### config.mk
export PLATFORM = ihp-sg13g2
export DESIGN_NAME = cdb_arbiter
export DESIGN_NICKNAME = d
export VERILOG_FILES = /design/src/rtl/cdb_arbiter.sv
export SDC_FILE = /design/constraint.sdc
export NUM_CORES = 1
export LEC_CHECK = 0
export BUFFER_PORTS_ARGS = -buffer_cell sg13g2_buf_2
export CAP_MARGIN = 15
export CELL_PAD_IN_SITES_DETAIL_PLACEMENT = 0
export CELL_PAD_IN_SITES_GLOBAL_PLACEMENT = 1
export CORE_UTILIZATION = 44
export DETAILED_ROUTE_END_ITERATION = 6
export GPL_ROUTABILITY_DRIVEN = 0
export PLACE_DENSITY_LB_ADDON = 0.25
export SYNTH_ARGS = -nofsm -noshare
export SYNTH_HDL_FRONTEND = slang
export SYNTH_SLANG_ARGS = --single-unit
### constraint.sdc
create_clock -name clk -period 1.1 [get_ports clk]
set_input_delay 0.11 -clock clk [delete_from_list [all_inputs] [get_ports clk]]
set_output_delay 0.11 -clock clk [all_outputs]
set_load 0.005 [all_outputs]
### src/rtl/cdb_arbiter.sv
// ---------------------------------------------------------------------------
// cdb_arbiter
//
// Shares one common data bus among NREQ result producers (ALU, load/store
// buffer, branch unit). Each producer owns a small FIFO of {rob tag, result}
// entries; a round-robin arbiter pops at most one head per cycle and drives
// a registered broadcast. A flush discards everything buffered.
//
// Ports:
//   clk          clock, all state updates on the rising edge
//   rst          synchronous active-high reset (wins over rdy and flush)
//   rdy          global enable; when low every piece of state holds
//   flush        misprediction recovery; drops buffered and in-flight results
//   req_valid    per-producer result valid
//   req_result   per-producer result, producer i at [i*DW +: DW]
//   req_rob      per-producer ROB tag, producer i at [i*ROBW +: ROBW]
//   req_ready    per-producer FIFO has room (from registered count only)
//   cdb_sgn      broadcast valid
//   cdb_result   broadcast value
//   cdb_rob_name broadcast ROB tag
//   cdb_src      index of the producer that was granted
//
// cdb_src is 2 bits wide, so NREQ must not exceed 4.
// ---------------------------------------------------------------------------
module cdb_arbiter #(
  parameter int NREQ  = 3,
  parameter int DEPTH = 2,
  parameter int ROBW  = 4,
  parameter int DW    = 32
) (
  input  logic                 clk,
  input  logic                 rst,
  input  logic                 rdy,
  input  logic                 flush,
  input  logic [NREQ-1:0]      req_valid,
  input  logic [NREQ*DW-1:0]   req_result,
  input  logic [NREQ*ROBW-1:0] req_rob,
  output logic [NREQ-1:0]      req_ready,
  output logic                 cdb_sgn,
  output logic [DW-1:0]        cdb_result,
  output logic [ROBW-1:0]      cdb_rob_name,
  output logic [1:0]           cdb_src
);

  localparam int EW = ROBW + DW;
  localparam int PW = (DEPTH > 1) ? $clog2(DEPTH) : 1;
  localparam int CW = $clog2(DEPTH + 1);
  localparam logic [CW-1:0] FULL = CW'(DEPTH);

  logic              advance;
  logic [NREQ-1:0]   nonempty;
  logic [NREQ-1:0]   push;
  logic [NREQ-1:0]   pop;
  logic [NREQ*EW-1:0] head_flat;
  logic [EW-1:0]     grant_head;
  logic              grant_valid;
  logic [1:0]        grant_idx;
  logic [1:0]        rr_next;
  logic [1:0]        rr_ptr_reg;
  int                arb_idx;

  // Nothing moves unless the pipeline is enabled and not being flushed.
  assign advance = rdy & ~flush;

  genvar gi;
  generate
    for (gi = 0; gi < NREQ; gi++) begin : g_fifo
      logic [EW-1:0] mem [DEPTH];
      logic [PW-1:0] wptr_reg;
      logic [PW-1:0] rptr_reg;
      logic [CW-1:0] count_reg;

      // Ready looks only at the registered count: a full FIFO refuses a push
      // even in the cycle its head is being popped.
      assign req_ready[gi] = (count_reg < FULL);
      assign nonempty[gi]  = (count_reg != '0);
      assign push[gi]      = advance & req_valid[gi] & req_ready[gi];
      assign pop[gi]       = advance & grant_valid & (grant_idx == 2'(gi));
      assign head_flat[gi*EW +: EW] = mem[rptr_reg];

      always_ff @(posedge clk) begin
        if (rst) begin
          wptr_reg  <= '0;
          rptr_reg  <= '0;
          count_reg <= '0;
        end else if (rdy) begin
          if (flush) begin
            wptr_reg  <= '0;
            rptr_reg  <= '0;
            count_reg <= '0;
          end else begin
            if (push[gi]) wptr_reg <= wptr_reg + PW'(1);
            if (pop[gi])  rptr_reg <= rptr_reg + PW'(1);
            case ({push[gi], pop[gi]})
              2'b10:   count_reg <= count_reg + CW'(1);
              2'b01:   count_reg <= count_reg - CW'(1);
              default: count_reg <= count_reg;
            endcase
          end
        end
      end

      // Storage needs no reset: count_reg alone decides which slots are live.
      always_ff @(posedge clk) begin
        if (push[gi]) begin
          mem[wptr_reg] <= {req_rob[gi*ROBW +: ROBW], req_result[gi*DW +: DW]};
        end
      end
    end
  endgenerate

  // Round-robin search starting at rr_ptr; first non-empty FIFO wins.
  always_comb begin
    grant_valid = 1'b0;
    grant_idx   = '0;
    arb_idx     = 0;
    for (int k = 0; k < NREQ; k++) begin
      arb_idx = (int'(rr_ptr_reg) + k) % NREQ;
      if (!grant_valid && nonempty[arb_idx]) begin
        grant_valid = 1'b1;
        grant_idx   = 2'(arb_idx);
      end
    end
  end

  assign rr_next    = (grant_idx == 2'(NREQ - 1)) ? 2'd0 : grant_idx + 2'd1;
  assign grant_head = head_flat[int'(grant_idx)*EW +: EW];

  always_ff @(posedge clk) begin
    if (rst) begin
      cdb_sgn      <= 1'b0;
      cdb_result   <= '0;
      cdb_rob_name <= '0;
      cdb_src      <= '0;
      rr_ptr_reg   <= '0;
    end else if (rdy) begin
      if (flush) begin
        // A grant computed in the flush cycle is squashed; payload fields hold.
        cdb_sgn    <= 1'b0;
        rr_ptr_reg <= '0;
      end else if (grant_valid) begin
        cdb_sgn      <= 1'b1;
        cdb_result   <= grant_head[DW-1:0];
        cdb_rob_name <= grant_head[EW-1:DW];
        cdb_src      <= grant_idx;
        rr_ptr_reg   <= rr_next;
      end else begin
        cdb_sgn <= 1'b0;
      end
    end
  end

endmodule

==> impl_metrics.tcl, run 1 <==
set metrics [dict create \
    status "finished with violations" \
    violations "negative setup slack" \
    place_ws_ps -229.1 \
    ys_seq_area_share_pct 58.11 \
    ctsHtreeMaxLevel 3 \
    n_tap_cell 0 \
    area_delta_synth_final_pct 42.64 \
    finalClockSkew_ps 8.387 \
    dr.pass1.iters 4 \
    grt_overflow 0 \
    critPathBufInv 3 \
    die_w_um 263.3 \
    drive_above_1_share_pct 25.00 \
    finalCriticalPeriod_ps 1272 \
    setup_violations 102 \
    diodes 0 \
    drc 0 \
    grt_pass1_wl_um 68760 \
    slew_headroom_pct 91.64 \
    fmax_mhz 786.1 \
    synth_area_um2 22930 \
    rsz0062_at_grt "yes" \
    clock-sinks 272 \
    place_inst 1539 \
    post_dp_cell_area_um2 27780 \
    routed_wl_um 45320 \
    crit_type "reg2reg" \
    fin_ws_ps -172.1 \
    hp-class "in2reg" \
    root_buffer "buf_8" \
    largest_reg_flops 216 \
    cts-buffers-inserted 43 \
    die_area_um2 69320 \
    yosysTopAreaCellShare_pct 58.11 \
    fill_cells 2471 \
    final_common_cell "mux2_1" \
    core_area_um2 51710 \
    cts_tree "done" \
    drv_fanout 0 \
    path_max_fanout 8 \
    synth_seq_cells 272 \
    crit_chain "or4_1, o21ai_1, nand2b_2, buf_8, buf_16, buf_16, a21oi_2, o21ai_1, o21ai_1" \
    synth_top_cell_by_area "dfrbpq_1" \
    tightest_slew_ps 209.5 \
    power_mw 27.94 \
    crit_required_ps 1270 \
    dr.first_iter.drc_count 272 \
    ctsLongestPathBuffers 3 \
    cp_common_cell "o21ai_1" \
    vias 8918 \
    rows 60 \
    crit_arrival_ps 1450 \
    slew_viol_final 0 \
    initial_core_util_pct 44.34 \
    ant_nets 0 \
    period_share_pct 115.6 \
    design_area_um2 32710 \
    layout_common_cells "mux2_1, tiehi, dfrbpq_1" \
    slowest_delay_ps 230 \
    die_h_um 263.3 \
    viasPerCell 5.197 \
    nNetsFinal 1827 \
    cp-end-kind "register" \
    peakVddDrop_mv 16.40 \
    finalHoldViolCount 0 \
    power.density_nw_per_um2 854.2 \
    layoutNonFillerInstCount 1716 \
    grt_max_degree 9 \
    path_clk_slew_ps 30 \
    slowest_stage "or4_1" \
    worst_setup_path_start_kind "register" \
    path_delay_family "simple AND/OR/NAND/NOR gates" \
    routedWlPerCell_um 26.41 \
    avgSynthCellArea_um2 22.79 \
    grt_util_all_layers_pct 8.534 \
    synth_cell_types 34 \
    netlist_instances 1006 \
    port_buffers 156 \
    ys_warn_count 1 \
    insertion_delay_ps 300 \
    dp_hpwl_um 35040 \
    ys_top_cells_by_area "dfrbpq_1, mux2_1, o21ai_1" \
    io_pins 157 \
    p_leak_nw 1480 \
    first_global_vias 9763 \
    maxCapViolCount 0 \
    antenna_found_initial 0 \
]
[routing by layer]
layer   GRT usage [%]  vias up  wire, um
Metal2          21.74     3912     25980
Metal5              0        -        53
Metal4        0.06217        8       357
Metal1              -     4924         -
Metal3          13.18       74     18930
[synth_stat cells, drive strengths merged]
| cell type | count |
|---|---|
| nor3 | 1 |
| inv | 8 |
| and2 | 5 |
| nand2 | 51 |
| or2 | 5 |
| buf | 74 |
| a21oi | 75 |
| a22oi | 3 |
| nand2b | 38 |
| dfrbpq | 272 |
| or4 | 1 |
| mux2 | 289 |
| xor2 | 1 |
| nor4 | 1 |
| nor2 | 33 |
| a21o | 4 |
| nand3b | 1 |
| o21ai | 124 |
| a221oi | 2 |
| and4 | 1 |
| and3 | 1 |
| nand4 | 3 |
| xnor2 | 2 |
| dlygate4sd2 | 1 |
| nor2b | 6 |
| nand3 | 3 |
| tiehi | 1 |
[where the power goes]
group | switching (mW) | internal (mW)
logic | 1.13 | 2.00
registers | 0.534 | 15.5
clock network | 2.95 | 5.86
total | 4.61 | 23.3
[worst paths after layout]
check        cells after the start              endpoint  slack [ps]              startpoint
max                              9        cdb_result[25]        -170  g_fifo[0].count_reg[0]
min                              2  g_fifo[1].mem[1][19]          20          req_result[51]
max reg2reg                      9        cdb_result[25]        -170  g_fifo[0].count_reg[0]
min reg2reg                      2        cdb_result[24]         280          cdb_result[24]
[area by class of cell]
cell class | instances | area [um^2] | share of cell area, %
Clock buffer | 49 | 2027 | 6.196
Inverter | 8 | 45.36 | 0.1387
Multi-Input combinational cell | 650 | 8803 | 26.92
Sequential cell | 272 | 13330 | 40.77
Tie cell | 272 | 1974 | 6.035
Timing Repair Buffer | 465 | 6525 | 19.95
[cell families after synthesis]
family                 Yosys count  share of synthesized area (%)
buffers and inverters           83                          4.574
multiplexers                   289                          22.99
XOR/XNOR                         3                         0.1899
AO/OA/AOI/OAI                  208                          8.719
other                            1                        0.03165
flip-flops                     272                          58.11
AND/OR/NAND/NOR                150                          5.381
[through the flow]
stage               setup TNS [ps]  hold slack, ps  util, %
global placement            -16860           249.2    53.72
global route                -18260          0.6939    63.25
finish                       -7936           22.07    63.25
floorplan                    -2714           227.7        -
CTS                          -5055          0.2735    61.60
detailed placement          -19690           258.4    53.72
[repair_timing]
action | in CTS | in global routing
pin swaps | 46 | 29
setup buffers | 16 | 16
resized for setup | 75 | 56
hold buffers | 88 | 11
hold endpoints to repair | 159 | 14
endpoints found under the setup margin | 157 | 213
Power figures use the tool's default switching activity.
==> inputs of run 2 (changes only) <==
--- a/config.mk
+++ b/config.mk
@@ -13,6 +13,7 @@
 export DETAILED_ROUTE_END_ITERATION = 6
 export GPL_ROUTABILITY_DRIVEN = 0
 export PLACE_DENSITY_LB_ADDON = 0.25
+export REMOVE_ABC_BUFFERS = 1
 export SYNTH_ARGS = -nofsm -noshare
 export SYNTH_HDL_FRONTEND = slang
 export SYNTH_SLANG_ARGS = --single-unit
==> impl_metrics.tcl, run 2 (synthesis gave the netlist of run 1 again) <==
set metrics [dict create \
    status "finished with violations" \
    violations "negative setup slack" \
    final_common_cell "mux2_1" \
    crit_chain "buf_2, xor2_1, o21ai_1, and4_1, buf_2, buf_1, a21o_1, a221oi_1" \
    crit_arrival_ps 1450 \
    cts_tree "done" \
    dr.pass1.iters 4 \
    slowest_delay_ps 240 \
    initial_core_util_pct 44.34 \
    fin_ws_ps -180.7 \
    dr.first_iter.drc_count 259 \
    worst_setup_path_start_kind "register" \
    viasPerCell 5.169 \
    fill_cells 2460 \
    clock-sinks 272 \
    nNetsFinal 1818 \
    cp.depth 8 \
    io_pins 157 \
    seqPwrFrac_pct 57.2 \
    tns_ps -5007 \
    rows 60 \
    drv_fanout 0 \
    multiInputGateArea_um2 8927 \
    crit_required_ps 1270 \
    grt_max_degree 9 \
    drc 0 \
    min_to "g_fifo[1].mem[0][1]" \
    port_buffers 156 \
    die_h_um 263.3 \
    whs_ps 19.43 \
    p_leak_nw 1473 \
    die_area_um2 69320 \
    pwr-share-clk_pct 31.5 \
    antenna_found_initial 0 \
    finalClockSkew_ps 10.77 \
    root_buffer "buf_8" \
    ant_nets 0 \
    crit_type "reg2reg" \
    p_switching_mw 4.641 \
    ctsLongestPathBuffers 3 \
    switching_share_pct 16.58 \
    place_inst 1515 \
    reg2reg_to "g_fifo[0].count_reg[1]" \
    cts-buffers-inserted 43 \
    critPathBufInv 3 \
    period_share_pct 116.4 \
    ctsHtreeMaxLevel 3 \
    insertion_delay_ps 310 \
    drive_above_1_share_pct 26.24 \
    slowest_stage "and4_1" \
    slew_headroom_pct 89.11 \
    power_mw 27.98 \
    maxCapViolCount 0 \
    layoutNonFillerInstCount 1707 \
    ff_latch_area_um2 13330 \
    rrSetupSlack_ps -180 \
    power.density_nw_per_um2 852.5 \
    largest_reg_flops 216 \
    p_int_mw 23.34 \
    hold_depth 2 \
    setup_violations 80 \
    vias 8824 \
    timing.rr.start "rr_ptr_reg[0]" \
    path_clk_slew_ps 30 \
    path_delay_family "compound AO/OA/AOI/OAI gates" \
    pwr-share-comb_pct 11.3 \
    grt_pass1_wl_um 69930 \
    die_w_um 263.3 \
    finalCriticalPeriod_ps 1281 \
    hp-start "req_result[33]" \
    cp-end-kind "register" \
    cp_common_cell "buf_2" \
    grt_overflow 0 \
    routedWlPerCell_um 27.58 \
    diodes 0 \
    slew_viol_final 0 \
    first_global_vias 9685 \
    dp_hpwl_um 35150 \
    peakVddDrop_mv 21.72 \
    hp-class "in2reg" \
    layout_common_cells "mux2_1, tiehi, dfrbpq_1" \
    grt_util_all_layers_pct 8.758 \
    n_tap_cell 0 \
    fmax_mhz 780.9 \
    tightest_slew_ps 273.1 \
    finalHoldViolCount 0 \
    core_area_um2 51710 \
    rsz0062_at_grt "yes" \
    path_max_fanout 3 \
    utilization_pct 63.48 \
    routed_wl_um 47080 \
    r2r_cells 8 \
    area_delta_synth_final_pct 43.16 \
]
-- run 2: metrics by stage --
step	worst slack, ps	instance area [um^2]
2_1_floorplan	-1429	23890
3_3_place_gp	-199.3	27770
3_5_place_dp	-196.6	27770
4_1_cts	-129.0	31840
5_1_grt	-233.1	32830
6_report	-180.7	32830
-- run 2: worst reg2reg max path: stages, from the launching register on --
cell and delay (ps):
dfrbpq_1 180, buf_2 90, xor2_1 100, o21ai_1 190
and4_1 240, buf_2 110, buf_1 70, a21o_1 100
a221oi_1 70
-- run 2: worst max path at each step --
stage	startpoint	end	slack, ps
after detailed placement	rr_ptr_reg[1]	cdb_result[24]	-200
final	rr_ptr_reg[0]	g_fifo[0].count_reg[1]	-180
after CTS	rr_ptr_reg[0]	g_fifo[0].count_reg[0]	-130
after global routing	rr_ptr_reg[0]	g_fifo[0].count_reg[0]	-230
after floorplan	g_fifo[2].count_reg[1]	g_fifo[2].mem[0][0]	-1430
after global placement	g_fifo[0].count_reg[0]	cdb_result[24]	-200
-- run 2: power by group through the flow --
stage | Combinational [mW] | Sequential (mW) | Clock (mW)
2_1_floorplan | 1.78 | 15.9 | 0
3_3_place_gp | 2.64 | 16.1 | 0
3_5_place_dp | 2.67 | 16.1 | 0
4_1_cts | 3.03 | 16.0 | 8.92
5_1_grt | 3.43 | 16.1 | 9.29
6_report | 3.16 | 16.0 | 8.82
-- run 2: metal layers --
metal | routed length [um] | global-route usage (%) | vias up
Metal1 | - | - | 4897
Metal2 | 25330 | 20.80 | 3878
Metal3 | 21410 | 14.78 | 49
Metal4 | 334 | 0 | 0
Metal5 | 0 | 0 | -
-- run 2: repair_timing --
action	CTS	global route
pin swaps	40	40
hold endpoints to repair	158	20
endpoints found under the setup margin	181	215
resized for setup	70	85
hold buffers	86	13
setup buffers	23	26
-- run 2: cell type report --
cell class	count	area share (%)
multi-input combinational	650	27.19
timing repair buffer	456	19.87
tie	272	6.013
clock buffer	49	6.174
inverter	8	0.1382
sequential	272	40.61
==> inputs of run 3 (changes only) <==
==> constraint.sdc (replaced) <==
create_clock -name clk -period 1.1 [get_ports clk]
set_input_delay 0.055 -clock clk [delete_from_list [all_inputs] [get_ports clk]]
set_output_delay 0.055 -clock clk [all_outputs]
set_load 0.005 [all_outputs]
==> impl_metrics.tcl, run 3 (synthesis gave the netlist of run 1 again) <==
set metrics [dict create \
    dr_wl_metal4_um 284 \
    routed_wl_um 47410 \
    cts_tree "done" \
    slew_viol_final 0 \
    initial_core_util_pct 44.34 \
    p_leak_nw 1474 \
    crit_arrival_ps 1420 \
    path_delay_family "simple AND/OR/NAND/NOR gates" \
    vias 8949 \
    startpoint "g_fifo[0].count_reg[0]" \
    port_buffers 156 \
    fill_cells 2396 \
    die_w_um 263.3 \
    io_pins 157 \
    grt_pass1_wl_um 70910 \
    hp-start "rst" \
    whs_ps 56.51 \
    tightest_slew_ps 211.0 \
    fin_ws_ps -141.9 \
    violations "negative setup slack" \
    reg2reg_to "cdb_result[21]" \
    hold_depth 3 \
    utilization_pct 64.07 \
    rsz0062_at_grt "yes" \
    drv_fanout 0 \
    worst_setup_path_start_kind "register" \
    slew_headroom_pct 91.59 \
    peakVddDrop_mv 12.24 \
    antenna_found_initial 0 \
    cp-end-kind "register" \
    path_max_fanout 8 \
    die_h_um 263.3 \
    die_area_um2 69320 \
    final_common_cell "mux2_1" \
    dr.first_iter.drc_count 326 \
    ant_nets 0 \
    finalHoldViolCount 0 \
    area_delta_synth_final_pct 44.49 \
    finalClockSkew_ps 10.10 \
    diodes 0 \
    ctsHtreeMaxLevel 3 \
    viasPerCell 5.167 \
    insertion_delay_ps 310 \
    root_buffer "buf_8" \
    slowest_delay_ps 230 \
    timing.rr.start "g_fifo[0].count_reg[0]" \
    cts-buffers-inserted 43 \
    setup_violations 120 \
    rrSetupSlack_ps -140 \
    dp_hpwl_um 35660 \
    fmax_mhz 805.2 \
    status "finished with violations" \
    wl_metal3_um 21910 \
    power.density_nw_per_um2 847.2 \
    largest_reg_flops 216 \
    rows 60 \
    wl_metal2_um 25160 \
    path_clk_slew_ps 30 \
    drive_above_1_share_pct 25.40 \
    min_to "g_fifo[2].count_reg[0]" \
    cp_common_cell "o21ai_1" \
    drc 0 \
    layout_common_cells "mux2_1, tiehi, dfrbpq_1" \
    first_global_vias 9886 \
    slowest_stage "or4_1" \
    ctsLongestPathBuffers 3 \
    crit_type "reg2reg" \
    grt_util_all_layers_pct 8.851 \
    grt_overflow 0 \
    finalCriticalPeriod_ps 1242 \
    routedWlPerCell_um 27.37 \
    n_tap_cell 0 \
    crit_required_ps 1270 \
    maxCapViolCount 0 \
    period_share_pct 112.9 \
    crit_chain "or4_1, o21ai_1, buf_2, and2_2, buf_8, buf_16, nand2_2, o21ai_1" \
    core_area_um2 51710 \
    nNetsFinal 1843 \
    hp-class "in2reg" \
    r2r_cells 8 \
    grt_max_degree 9 \
    critPathBufInv 3 \
    clock-sinks 272 \
    dr.pass1.iters 6 \
]
==> run 3: stage by stage <==
stage	power, mW	TNS, ps	cell area (um^2)	setup WS, ps	std cells
after floorplan	17.71	-245250	23890	-1429	1202
after global placement	18.72	-20670	27700	-156.1	1526
after detailed placement	18.79	-18220	27700	-138.6	1526
after CTS	28.02	-3281	32140	-98.55	1701
after global routing	28.93	-16410	33130	-229.6	1732
final	28.07	-8148	33130	-141.9	1732
==> run 3: tightest hold or removal path: stages <==
cell and delay (ps):
buf_2 50, buf_1 160, a21oi_2 50
==> run 3: repair_timing <==
action	4_1_cts	5_1_grt
pin swaps	30	30
gates resized for setup	86	74
hold endpoints to repair	220	0
setup buffers	15	43
hold buffers	111	0
endpoints found under the setup margin	205	225
==> run 3: area by class of cell <==
class	instances	area (um^2)	share of cell area, %
sequential	272	13330	40.24
tie	272	1974	5.958
clock buffer	49	2027	6.117
multi-input combinational	650	8860	26.74
inverter	8	45.36	0.1369
timing repair buffer	481	6893	20.80
==> run 3: routing by layer <==
layer,vias up,GRT usage (%),part of all wire [%]
Metal5,-,0,0.11
Metal4,5,0,0.60
Metal3,53,15.14,46
Metal2,3944,20.75,53
Metal1,4947,-,-
==> run 3: worst max-delay path by stage <==
stage / endpoint / cells after the start
floorplan: g_fifo[2].mem[0][0] / 3
global placement: g_fifo[1].mem[0][31] / 8
detailed placement: g_fifo[1].mem[0][16] / 8
CTS: cdb_result[11] / 8
global route: g_fifo[0].count_reg[0] / 8
finish: cdb_result[21] / 8
==> run 3: power by group <==
group          internal (mW)  total (mW)  switching [mW]
Combinational           2.04        3.20            1.16
Clock                   5.86        8.86            3.00
Sequential              15.5        16.0           0.544
